### src/rtl/home_mem_responder.sv
// rtl/home_mem_responder.sv - home-memory block responder serving directory reads and write-backs after a fixed latency
// Optional build macro: HOME_MEM_STATS_EN adds saturating rd_count/wr_count response counters.
module home_mem_responder #(
    parameter int ADDR_W  = 2,
    parameter int DATA_W  = 1,
    parameter int LATENCY = 2
) (
    input  logic              clk,
    input  logic              reset,
    input  logic              req_valid,
    output logic              req_ready,
    input  logic              req_write,
    input  logic [ADDR_W-1:0] req_addr,
    input  logic [DATA_W-1:0] req_data,
    output logic              rsp_valid,
    input  logic              rsp_ready,
    output logic              rsp_write,
    output logic [DATA_W-1:0] rsp_data
`ifdef HOME_MEM_STATS_EN
    ,
    output logic [7:0]        rd_count,
    output logic [7:0]        wr_count
`endif
);

    localparam int         DEPTH = 1 << ADDR_W;
    localparam logic [3:0] LOAD  = 4'(LATENCY - 1);

    typedef enum logic [1:0] {
        S_IDLE,
        S_ACCESS,
        S_RESP
    } state_t;

    state_t              r_state;
    state_t              w_next;
    logic [3:0]          r_cnt;
    logic                r_write;
    logic [ADDR_W-1:0]   r_addr;
    logic [DATA_W-1:0]   r_wdata;
    logic [DATA_W-1:0]   r_mem [DEPTH];
    logic                r_rsp_write;
    logic [DATA_W-1:0]   r_rsp_data;
    logic                w_accept;
    logic                w_commit;
    logic                w_consume;

    assign rsp_write = r_rsp_write;
    assign rsp_data  = r_rsp_data;

    // State register; reset always lands in IDLE so req_ready is up as soon as reset drops.
    always_ff @(posedge clk or posedge reset) begin
        if (reset) begin
            r_state <= S_IDLE;
        end else begin
            r_state <= w_next;
        end
    end

    // Next-state and handshake decode; req_ready and rsp_valid depend on state only.
    always_comb begin
        w_next    = r_state;
        req_ready = 1'b0;
        rsp_valid = 1'b0;
        w_accept  = 1'b0;
        w_commit  = 1'b0;
        w_consume = 1'b0;
        case (r_state)
            S_IDLE: begin
                req_ready = 1'b1;
                if (req_valid) begin
                    w_accept = 1'b1;
                    w_next   = S_ACCESS;
                end
            end
            S_ACCESS: begin
                if (r_cnt == 4'd0) begin
                    w_commit = 1'b1;
                    w_next   = S_RESP;
                end
            end
            S_RESP: begin
                rsp_valid = 1'b1;
                if (rsp_ready) begin
                    w_consume = 1'b1;
                    w_next    = S_IDLE;
                end
            end
            default: w_next = S_IDLE;
        endcase
    end

    // Request latch, latency countdown and response registers frozen until the handshake.
    always_ff @(posedge clk or posedge reset) begin
        if (reset) begin
            r_cnt       <= 4'd0;
            r_write     <= 1'b0;
            r_addr      <= '0;
            r_wdata     <= '0;
            r_rsp_write <= 1'b0;
            r_rsp_data  <= '0;
        end else begin
            if (w_accept) begin
                r_cnt   <= LOAD;
                r_write <= req_write;
                r_addr  <= req_addr;
                r_wdata <= req_data;
            end else if (r_state == S_ACCESS && r_cnt != 4'd0) begin
                r_cnt <= r_cnt - 4'd1;
            end
            if (w_commit) begin
                r_rsp_write <= r_write;
                r_rsp_data  <= r_write ? '0 : r_mem[r_addr];
            end
        end
    end

    // Block array; a write lands only at its commit edge, so reset discards one still in flight.
    always_ff @(posedge clk or posedge reset) begin
        if (reset) begin
            for (int i = 0; i < DEPTH; i++) begin
                r_mem[i] <= '0;
            end
        end else if (w_commit && r_write) begin
            r_mem[r_addr] <= r_wdata;
        end
    end

`ifdef HOME_MEM_STATS_EN
    logic [7:0] r_rd_count;
    logic [7:0] r_wr_count;

    assign rd_count = r_rd_count;
    assign wr_count = r_wr_count;

    // Saturating counts of consumed read and write-back responses.
    always_ff @(posedge clk or posedge reset) begin
        if (reset) begin
            r_rd_count <= 8'd0;
            r_wr_count <= 8'd0;
        end else if (w_consume) begin
            if (r_rsp_write) begin
                if (r_wr_count != 8'hFF) r_wr_count <= r_wr_count + 8'd1;
            end else begin
                if (r_rd_count != 8'hFF) r_rd_count <= r_rd_count + 8'd1;
            end
        end
    end
`endif

endmodule
### config.mk
export PLATFORM = ihp-sg13g2
export DESIGN_NAME = home_mem_responder
export DESIGN_NICKNAME = d
export VERILOG_FILES = /design/src/rtl/home_mem_responder.sv
export SDC_FILE = /design/constraint.sdc
export NUM_CORES = 1
export LEC_CHECK = 0
export ABC_CLOCK_PERIOD_IN_PS = 1200
export BUFFER_PORTS_ARGS = -buffer_cell sg13g2_buf_2
export CAP_MARGIN = 0
export CORE_AREA = 18 18 81 84
export CTS_CLUSTER_DIAMETER = 150
export CTS_CLUSTER_SIZE = 4
export DETAILED_ROUTE_END_ITERATION = 6
export DIE_AREA = 0 0 99 102
export SETUP_SLACK_MARGIN = 0.2
export SKIP_CTS_REPAIR_TIMING = 1
export SYNTH_ARGS = -nofsm -noshare
export SYNTH_HDL_FRONTEND = slang
export SYNTH_SLANG_ARGS = --single-unit
### constraint.sdc
create_clock -name clk -period 1.2 [get_ports clk]
set_input_delay 0.12 -clock clk [delete_from_list [all_inputs] [get_ports clk]]
set_output_delay 0.12 -clock clk [all_outputs]
set_load 0.1 [all_outputs]
==> results of run 1 <==
## cells in the mapped netlist, drive strengths merged
cell	number	area share
a21o	2	0.019
a21oi	2	0.013
a22oi	3	0.024
dfrbpq	16	0.58
inv	5	0.020
mux2	8	0.11
mux4	1	0.028
nand2	5	0.027
nand2b	3	0.020
nand3	1	0.0067
nand3b	1	0.0094
nand4	1	0.0081
nor2	5	0.030
nor2b	5	0.036
nor3	5	0.034
o21ai	3	0.020
or2	2	0.013
## logic make-up (layout without fill, tap and decap cells)
family | after synthesis | after routing
mux | 9 | 9
simple gates | 28 | 28
flops | 16 | 16
buf+inv | 5 | 28
compound gates | 10 | 10
## metrics by stage
step / hold WS (ps) / cell area [um2] / util / power [mW]
final: 120 / 1580 / 0.394 / 2.02
after global routing: 105 / 1580 / 0.394 / 2.13
after CTS: 114 / 1550 / 0.386 / 2.01
after detailed placement: 286 / 1480 / 0.369 / 1.78
after global placement: 275 / 1480 / 0.369 / 1.76
after floorplan: 248 / 1360 / - / 1.63
## how the worst min path moves through the flow
stage / endpoint / slack, ps / depth (start not counted)
2_1_floorplan: r_state[1] / 250 / 2
3_3_place_gp: rsp_data / 270 / 2
3_5_place_dp: rsp_write / 290 / 2
4_1_cts: r_wdata / 110 / 2
5_1_grt: r_write / 100 / 2
6_report: r_wdata / 120 / 2
## layout make-up
class,instances,area (um2),share of cell area
inverter,5,27.2,0.0172
timing repair buffer,15,147,0.0931
sequential,16,791,0.501
multi-input combinational,47,546,0.346
clock buffer,8,67.1,0.0425
## worst max-delay path, cell delays in order (launching register included)
cell             delay, ps
sg13g2_dfrbpq_2        190
sg13g2_nor2b_2         120
sg13g2_nand4_1         130
sg13g2_buf_4           110
sg13g2_nor3_1          110
sg13g2_mux2_1          190
## metal layers
metal	vias to the layer above	wire [um]
Metal5	-	0
Metal4	0	10
Metal3	2	869
Metal2	215	1190
Metal1	296	-
## power by group through the flow
| stage | Combinational [mW] | Clock, mW | Sequential (mW) |
|---|---|---|---|
| after floorplan | 0.427 | 0 | 1.20 |
| after global placement | 0.634 | 0 | 1.13 |
| after detailed placement | 0.639 | 0 | 1.14 |
| after CTS | 0.643 | 0.238 | 1.13 |
| after global routing | 0.716 | 0.259 | 1.15 |
| final | 0.662 | 0.232 | 1.13 |
## registers in the layout, indices dropped and copies added, names as in the netlist
signal / cells
r_addr: 2
r_mem: 4
r_state: 2
rsp_write: 1
r_cnt: 4
r_write: 1
rsp_data: 1
r_wdata: 1
==> metrics.md, run 1 <==
| Metric | Value |
|---|---|
| Status | `finished clean` |
| Worst clock skew | `9.81 ps` |
| Data required time at the worst endpoint | `1270 ps` |
| Origin of the worst setup path | `r_state[0]` |
| Synthesized Nets | `76` |
| Minimum setup slack after placement | `165 ps` |
| Maximum vdd ir drop | `0.00593 V` |
| Cell area after synthesis | `0.00135 mm2` |
| Synthesized-area fraction occupied by and/or/nand/nor cells | `0.185` |
| Number of H-tree levels | `2` |
| Post-detailed-route count of antenna-violating nets | `0` |
| Leakage power of the design | `158 nW` |
| Via count of the first global-routing pass | `572` |
| Count of yosys warnings during synthesis | `1` |
| CP Capture Type | `flop` |
| Mean routed wirelength per cell | `22.7 um` |
| Register-to-register path setup slack | `250 ps` |
| Total DRC errors in the routed layout | `0` |
| Vertical die dimension | `102 um` |
| Clock period minus final worst setup slack | `949 ps` |
| Number of buffers added by the clock tree synthesis step | `5` |
| Most common cell after layout, fill and taps aside | `sg13g2_buf_2` |
| Metal3 capacity usage during global routing | `0.0461` |
| Chip Width | `99 um` |
| Number of detailed-routing iterations run before antenna repair | `4` |
| Tapcells | `0` |
| # Max-Cap Violations | `0` |
| Max Freq | `1050 MHz` |
| Most frequent cells in the layout | `sg13g2_buf_2, sg13g2_dfrbpq_1, sg13g2_mux2_1` |
| Ant diodes | `0` |
| Total vias in the final route | `513` |
| Gpl congestion | `0.471` |
| Clock network fraction of total power | `0.115` |
| Final setup violating endpoints | `0` |
| Portion of the clock cycle consumed by the worst path in the final layout | `0.791` |
| Reg2reg path depth | `5` |
| Count of final max-slew check failures | `0` |
| Source of the worst register-to-register timing path | `r_state[0]` |
| Combinational group share of total power | `0.328` |
| Number of antenna violations at the first check in global routing | `0` |
| Arrival time worst endpoint | `1020 ps` |
| Number of filler instances in the final layout | `257` |
| Largest buffer count on any clock path | `2` |
| Clock tree root buffer cell | `sg13g2_buf_2` |
| Total global routing overflow | `0` |
| Post-placement cell count | `82` |
| Worst min-delay path startpoint | `req_data` |
| Worst Max-Slew Pin Slew | `230 ps` |
| Final instance count without filler cells | `91` |
| Synthesized-area fraction occupied by ao, oa, aoi and oai cells | `0.0767` |
| Final wirelength | `2.06 mm` |
| Total negative setup slack | `0 ps` |
| Area growth, synth to finish | `17.3%` |
| Post-Syn Instances | `68` |
| Switching power total | `0.615 mW` |
| Worst min path class | `input port to flop` |
| Area of the core | `0.00401 mm2` |
| Clock sink count | `16` |
| Pin count of the biggest net entering global routing | `9` |
| Combinational family with the most area after synthesis | `simple AND/OR/NAND/NOR gates` |
| Unrepaired setup endpoints after global routing | `yes` |
| Portion of netlist area occupied by mux cells | `0.136` |
| Share of post-route cells with drive strength above 1 | `0.286` |
| Sequential share of the synthesized area | `0.582` |
| Vias per cell | `5.64` |
| Flip-flop and latch count after synthesis | `16` |
| Overall die area | `0.0101 mm2` |
| CTS clk-pin slew, worst paths | `50 ps` |
| Headroom to the max-slew limit | `0.908` |
| Cell internal pwr | `1.40 mW` |
| Final nets | `98` |
| Layer with the highest usage | `Metal2` |
| Worst setup path class | `flop to flop` |
| Number of placed I/O pins | `12` |
| Grt Metal2 use | `0.0889` |
| Last element of the critical path | `r_mem[3]` |
| Effective utilization at floorplan | `0.336` |
| DR iter-0 viols | `35` |
| Synthesized area per cell | `19.8 um2` |
| Port Buf Inserts | `11` |
| Maximum fanout along the worst path | `5` |
| Power share of the sequential group | `0.557` |
| Capturing point of the worst reg2reg path | `r_mem[3]` |
| Final Worst Setup Slack | `251 ps` |
| Overall global routing resource usage | `0.0326` |
| Metal4 demand-to-capacity share in global routing | `0` |
| Final count of hold timing violations | `0` |
| Max-fanout violation count | `0` |
| Wire length of the first global-routing pass | `3.46 mm` |
| Clock latency of the later-clocked register in the worst-skew pair | `190 ps` |
| Launching element type of the critical path | `flop` |
| Sw Share | `0.304` |
| Ratio of total power to cell area | `1280 mW/mm2` |
| Parity-gate share of the synthesized area counting xor and xnor cells | `0` |
| Estimated wirelength of the detail-placed design | `1.57 mm` |
| FP Rows | `17` |
| Unique masters post-synth | `19` |
| Clock tree from TritonCTS | `done` |
Power figures use the tool's default switching activity.
==> run 2: changes to the inputs <==
--- a/config.mk
+++ b/config.mk
@@ -5,7 +5,7 @@
 export SDC_FILE = /design/constraint.sdc
 export NUM_CORES = 1
 export LEC_CHECK = 0
-export ABC_CLOCK_PERIOD_IN_PS = 1200
+export ABC_CLOCK_PERIOD_IN_PS = 950
 export BUFFER_PORTS_ARGS = -buffer_cell sg13g2_buf_2
 export CAP_MARGIN = 0
 export CORE_AREA = 18 18 81 84
==> constraint.sdc (replaced) <==
create_clock -name clk -period 0.95 [get_ports clk]
set_input_delay 0.095 -clock clk [delete_from_list [all_inputs] [get_ports clk]]
set_output_delay 0.095 -clock clk [all_outputs]
set_load 0.1 [all_outputs]
==> metrics.md, run 2 (same netlist as run 1, synthesis figures left out) <==
| Metric | Value |
|---|---|
| Total vias in the final route | `571 (+11%)` |
| Largest buffer count on any clock path | `2 (unchanged)` |
| Headroom to the max-slew limit | `0.912 (+0.00357)` |
| Max-fanout violation count | `0 (unchanged)` |
| Vias per cell | `5.54 (-1.7%)` |
| Number of filler instances in the final layout | `252 (-1.9%)` |
| Max Freq | `1070 MHz (+1.5%)` |
| Gpl congestion | `0.470 (-0.13%)` |
| Mean routed wirelength per cell | `21.9 um (-3.5%)` |
| Combinational group share of total power | `0.374 (+0.046)` |
| Arrival time worst endpoint | `1010 ps (about the same)` |
| Share of post-route cells with drive strength above 1 | `0.340 (+0.0541)` |
| Most common cell after layout, fill and taps aside | `sg13g2_buf_2` |
| Final count of hold timing violations | `0 (unchanged)` |
| Count of final max-slew check failures | `0 (unchanged)` |
| CP top delay family | `simple AND/OR/NAND/NOR gates` |
| Clock network fraction of total power | `0.110 (-0.005)` |
| Final setup violating endpoints | `0 (unchanged)` |
| Wire length on Metal4 | `0 um (-100%)` |
| Area growth, synth to finish | `28.7%` |
| Final wirelength | `2.26 mm (+9.3%)` |
| Most frequent cells in the layout | `sg13g2_buf_2, sg13g2_buf_1, sg13g2_dfrbpq_1` |
| Switching power total | `0.835 mW (+36%)` |
| Portion of the clock cycle consumed by the worst path in the final layout | `0.984 (+0.193)` |
| Sw Share | `0.307 (+0.00226)` |
| Wire length on Metal3 | `996 um (+15%)` |
| Worst hold margin | `92.2 ps (-27.4 ps)` |
| Final Core Density | `0.432 (+0.0385)` |
| CP Capture Type | `flop` |
| Estimated wirelength of the detail-placed design | `1.65 mm (+5.1%)` |
| Critical-path top delay cell | `sg13g2_dfrbpq_2` |
| Launching element type of the critical path | `flop` |
| Wire length of the first global-routing pass | `3.58 mm (+3.3%)` |
| Effective utilization at floorplan | `0.336 (unchanged)` |
| # Max-Cap Violations | `0 (unchanged)` |
| Via count of the first global-routing pass | `598 (+4.5%)` |
| Leakage power of the design | `151 nW (-4.6%)` |
| Overall die area | `0.0101 mm2 (unchanged)` |
| Largest incremental delay on the critical path | `190 ps (about the same)` |
| Worst setup path class | `flop to flop` |
| Post-detailed-route count of antenna-violating nets | `0 (unchanged)` |
| Status | `finished clean` |
| Port Buf Inserts | `11 (unchanged)` |
| Maximum fanout along the worst path | `5 (unchanged)` |
| Clock sink count | `16 (unchanged)` |
| Number of buffers added by the clock tree synthesis step | `5 (unchanged)` |
| Data required time at the worst endpoint | `1030 ps (-240 ps)` |
| Number of placed I/O pins | `12 (unchanged)` |
| Total negative setup slack | `0 ps (unchanged)` |
| Clock latency of the later-clocked register in the worst-skew pair | `190 ps (about the same)` |
| Worst clock skew | `3.39 ps (-6.43 ps)` |
| Pin count of the biggest net entering global routing | `9 (unchanged)` |
| Vertical die dimension | `102 um (unchanged)` |
| Power share of the sequential group | `0.516 (-0.041)` |
| Cells along the critical path | `nor2b_2 > nand4_1 > buf_4 > nor3_2 > mux2_1` |
| Clock period minus final worst setup slack | `935 ps (-14.0 ps)` |
| Number of H-tree levels | `2 (unchanged)` |
| CTS clk-pin slew, worst paths | `50 ps (about the same)` |
| DR iter-0 viols | `30 (-14%)` |
| Total DRC errors in the routed layout | `0 (unchanged)` |
| Final Worst Setup Slack | `15.4 ps (-236 ps)` |
| Routed length on Metal2 | `1.26 mm (+6.2%)` |
| Clock tree from TritonCTS | `done` |
| Worst min path class | `input port to flop` |
| Ant diodes | `0 (unchanged)` |
| Number of antenna violations at the first check in global routing | `0 (unchanged)` |
| Unrepaired setup endpoints after global routing | `yes` |
| Clock tree root buffer cell | `sg13g2_buf_2` |
| Maximum vdd ir drop | `0.00874 V (+47%)` |
| Chip Width | `99 um (unchanged)` |
| Cell internal pwr | `1.89 mW (+34%)` |
| Worst Max-Slew Pin Slew | `221 ps (-8.96 ps)` |
| Area of the core | `0.00401 mm2 (unchanged)` |
| Ratio of total power to cell area | `1570 mW/mm2 (+23%)` |
| FP Rows | `17 (unchanged)` |
| Final nets | `110 (+12%)` |
| Minimum setup slack after placement | `-84.0 ps (-249 ps)` |
| Number of detailed-routing iterations run before antenna repair | `4 (unchanged)` |
| Total global routing overflow | `0 (unchanged)` |
| Combined buffer and inverter count along the critical path | `1 (unchanged)` |
| Tapcells | `0 (unchanged)` |
| Overall global routing resource usage | `0.0345 (+0.00188)` |
| Registers with the most flip-flops | `r_cnt: 4 flops, r_mem: 4 flops` |
## run 2: stage by stage
step / power (mW) / area, um2 / cells
2_1_floorplan: 2.06 / 1360 / 68
3_3_place_gp: 2.25 / 1530 / 89
3_5_place_dp: 2.27 / 1530 / 89
4_1_cts: 2.56 / 1600 / 97
5_1_grt: 2.87 / 1730 / 103
6_report: 2.72 / 1730 / 103
## run 2: area by class of cell
| class | instances | area [um2] | share of cell area |
|---|---|---|---|
| inverter | 5 | 27.2 | 0.0157 |
| clock buffer | 8 | 67.1 | 0.0387 |
| multi-input combinational | 47 | 582 | 0.336 |
| timing repair buffer | 27 | 265 | 0.153 |
| sequential | 16 | 791 | 0.457 |
## run 2: power by group through the flow
stage                     sequential (mW)  combinational [mW]  clock, mW
final                                1.40                1.02      0.298
after global routing                 1.44                1.10      0.336
after CTS                            1.40               0.858      0.308
after detailed placement             1.41               0.858          0
after global placement               1.40               0.844          0
after floorplan                      1.52               0.540          0
## run 2: path summary, 6_finish.rpt
path,from,end,slack (ps),depth (start not counted)
worst max-delay path,r_state[0],r_mem[1],20,5
worst min-delay path,req_addr[1],r_addr[1],90,2
worst max register to register,r_state[0],r_mem[1],20,5
worst min register to register,rsp_data,rsp_data,290,2
max in group asynchronous,reset,rsp_write,550,3
min in group asynchronous,reset,r_addr[1],120,2
## run 2: routing by layer
metal / vias up / GRT usage / part of all wire
Metal4: 0 / 0 / 0
Metal3: 0 / 0.0517 / 0.44
Metal2: 254 / 0.0903 / 0.56
Metal1: 317 / - / -
Metal5: - / 0 / 0
==> run 3: changes to the inputs <==
--- a/config.mk
+++ b/config.mk
@@ -5,14 +5,17 @@
 export SDC_FILE = /design/constraint.sdc
 export NUM_CORES = 1
 export LEC_CHECK = 0
-export ABC_CLOCK_PERIOD_IN_PS = 950
+export ABC_CLOCK_PERIOD_IN_PS = 800
 export BUFFER_PORTS_ARGS = -buffer_cell sg13g2_buf_2
 export CAP_MARGIN = 0
+export CELL_PAD_IN_SITES_DETAIL_PLACEMENT = 0
+export CELL_PAD_IN_SITES_GLOBAL_PLACEMENT = 1
 export CORE_AREA = 18 18 81 84
 export CTS_CLUSTER_DIAMETER = 150
 export CTS_CLUSTER_SIZE = 4
 export DETAILED_ROUTE_END_ITERATION = 6
 export DIE_AREA = 0 0 99 102
+export PLACE_DENSITY_LB_ADDON = 0.1
 export SETUP_SLACK_MARGIN = 0.2
 export SKIP_CTS_REPAIR_TIMING = 1
 export SYNTH_ARGS = -nofsm -noshare
==> constraint.sdc (replaced) <==
create_clock -name clk -period 0.8 [get_ports clk]
set_input_delay 0.08 -clock clk [delete_from_list [all_inputs] [get_ports clk]]
set_output_delay 0.08 -clock clk [all_outputs]
set_load 0.1 [all_outputs]
==> metrics.md, run 3 (same netlist as run 1, synthesis figures left out) <==
| Metric | Value |
|---|---|
| Number of antenna violations at the first check in global routing | `0 (unchanged)` |
| Post-detailed-route count of antenna-violating nets | `0 (unchanged)` |
| Maximum vdd ir drop | `0.00619 V (-29%)` |
| Port Buf Inserts | `11 (unchanged)` |
| # Max-Cap Violations | `0 (unchanged)` |
| Area of the core | `0.00401 mm2 (unchanged)` |
| Violations in the final reports | `setup timing` |
| Final count of hold timing violations | `0 (unchanged)` |
| FP Rows | `17 (unchanged)` |
| Wire length of the first global-routing pass | `3.59 mm (+0.39%)` |
| DR iter-0 viols | `32 (+6.7%)` |
| Switching power total | `1.03 mW (+24%)` |
| Vertical die dimension | `102 um (unchanged)` |
| Launching element type of the critical path | `flop` |
| Tapcells | `0 (unchanged)` |
| Data required time at the worst endpoint | `870 ps (-160 ps)` |
| Largest incremental delay on the critical path | `190 ps (about the same)` |
| Final setup violating endpoints | `10 (+10)` |
| Count of final max-slew check failures | `0 (unchanged)` |
| Arrival time worst endpoint | `970 ps (-40 ps)` |
| Total DRC errors in the routed layout | `0 (unchanged)` |
| Number of placed I/O pins | `12 (unchanged)` |
| Number of filler instances in the final layout | `243 (-3.6%)` |
| Via count of the first global-routing pass | `624 (+4.3%)` |
| Effective utilization at floorplan | `0.336 (unchanged)` |
| Status | `finished with violations` |
| Final Worst Setup Slack | `-99.1 ps (-115 ps)` |
| Max Freq | `1110 MHz (+3.9%)` |
| Clock sink count | `16 (unchanged)` |
| Max-fanout violation count | `0 (unchanged)` |
| Pin count of the biggest net entering global routing | `9 (unchanged)` |
| Most common cell after layout, fill and taps aside | `sg13g2_buf_2` |
| Number of buffers added by the clock tree synthesis step | `5 (unchanged)` |
| Clock tree from TritonCTS | `done` |
| Portion of the clock cycle consumed by the worst path in the final layout | `1.12 (+0.140)` |
| Cell area reported after detailed placement | `0.00162 mm2 (+5.9%)` |
| Number of H-tree levels | `2 (unchanged)` |
| Power share of the sequential group | `0.483 (-0.033)` |
| Post-route cell area | `0.00193 mm2 (+12%)` |
| Overall global routing resource usage | `0.0339 (-0.000626)` |
| Mean routed wirelength per cell | `20.2 um (-7.9%)` |
| Most frequent cells in the layout | `sg13g2_buf_2, sg13g2_buf_1, sg13g2_mux2_1, sg13g2_dfrbpq_1, sg13g2_dfrbpq_2` |
| Ant diodes | `0 (unchanged)` |
| Critical-path top delay cell | `sg13g2_dfrbpq_2` |
| Maximum fanout along the worst path | `5 (unchanged)` |
| CTS clk-pin slew, worst paths | `50 ps (about the same)` |
| Total global routing overflow | `0 (unchanged)` |
| Chip Width | `99 um (unchanged)` |
| Worst setup path class | `flop to flop` |
| Worst hold margin | `88.3 ps (-3.86 ps)` |
| Sw Share | `0.294 (-0.0127)` |
| Worst min path class | `input port to flop` |
| Headroom to the max-slew limit | `0.911 (about the same)` |
| Clock tree root buffer cell | `sg13g2_buf_2` |
| Overall die area | `0.0101 mm2 (unchanged)` |
| Vias per cell | `5.14 (-7.4%)` |
| Cell internal pwr | `2.48 mW (+31%)` |
| Clock period minus final worst setup slack | `899 ps (-35.5 ps)` |
| Area growth, synth to finish | `43.7%` |
| Worst Max-Slew Pin Slew | `223 ps (+1.43 ps)` |
| Combinational group share of total power | `0.421 (+0.047)` |
| Final nets | `118 (+7.3%)` |
| Estimated wirelength of the detail-placed design | `1.69 mm (+2.5%)` |
| Number of detailed-routing iterations run before antenna repair | `4 (unchanged)` |
| Ratio of total power to cell area | `1820 mW/mm2 (+16%)` |
| Final wirelength | `2.24 mm (-0.80%)` |
| Unrepaired setup endpoints after global routing | `yes` |
| Clock latency of the later-clocked register in the worst-skew pair | `180 ps (about the same)` |
| Gpl congestion | `0.515 (+9.5%)` |
| Clock network fraction of total power | `0.096 (-0.014)` |
| CP Capture Type | `flop` |
| Registers with the most flip-flops | `r_cnt: 4 flops, r_mem: 4 flops` |
| Cells along the critical path | `nor2b_2 > nand4_1 > buf_2 > nor3_2 > mux2_1` |
| Worst clock skew | `4.97 ps (+1.58 ps)` |
| Leakage power of the design | `142 nW (-5.6%)` |
| Total vias in the final route | `570 (-0.18%)` |
| Share of post-route cells with drive strength above 1 | `0.441 (+0.102)` |
| Largest buffer count on any clock path | `2 (unchanged)` |
[run 3: changes by cell type in the layout (fill, tap and decap cells not counted), sizes merged]
cell / previous run / this run
buf: 35 / 43
[run 3: metal layers]
layer   wire length (um)  vias up  global-route usage
Metal1                 -      333                   -
Metal2              1110      233              0.0752
Metal3              1100        4              0.0613
Metal4                26        0                   0
Metal5                 0        -                   0
[run 3: worst max-delay path, delay by kind of cell (launching register included)]
kind                   cells  cell delay (ps)
buffers and inverters      1              130
and+or+nand+nor            3              310
muxes                      1              170
DFF                        1              190
[run 3: worst paths after layout]
kind | cells after the start | to | slack [ps] | from
max reg2reg | 5 | r_mem[1] | -100 | r_state[0]
min in group asynchronous | 3 | r_addr[1] | 260 | reset
max in group asynchronous | 3 | r_mem[3] | 430 | reset
min reg2reg | 1 | r_mem[0] | 330 | r_mem[0]
min | 3 | r_state[1] | 90 | rsp_ready
max | 5 | r_mem[1] | -100 | r_state[0]
[run 3: layout make-up]
type / count / area, um2 / share of cell area
clock buffer: 8 / 67.1 / 0.0347
inverter: 5 / 32.7 / 0.0169
timing repair buffer: 35 / 446 / 0.231
multi-input combinational: 47 / 590 / 0.305
sequential: 16 / 798 / 0.413
[run 3: power by group through the flow]
stage,clock (mW),sequential [mW],combinational [mW]
after floorplan,0,1.83,0.646
after global placement,0,1.69,1.12
after detailed placement,0,1.69,1.13
after CTS,0.348,1.67,1.13
after global routing,0.390,1.73,1.58
final,0.337,1.70,1.48
[run 3: stage by stage]
step / cells / power [mW] / TNS [ps] / utilization / worst slack [ps]
finish: 111 / 3.51 / -409 / 0.482 / -99.1
global route: 111 / 3.71 / -1100 / 0.482 / -153
CTS: 104 / 3.14 / -731 / 0.421 / -159
detailed placement: 96 / 2.81 / -417 / 0.405 / -115
global placement: 96 / 2.81 / -403 / 0.405 / -125
floorplan: 68 / 2.47 / -1520 / - / -209
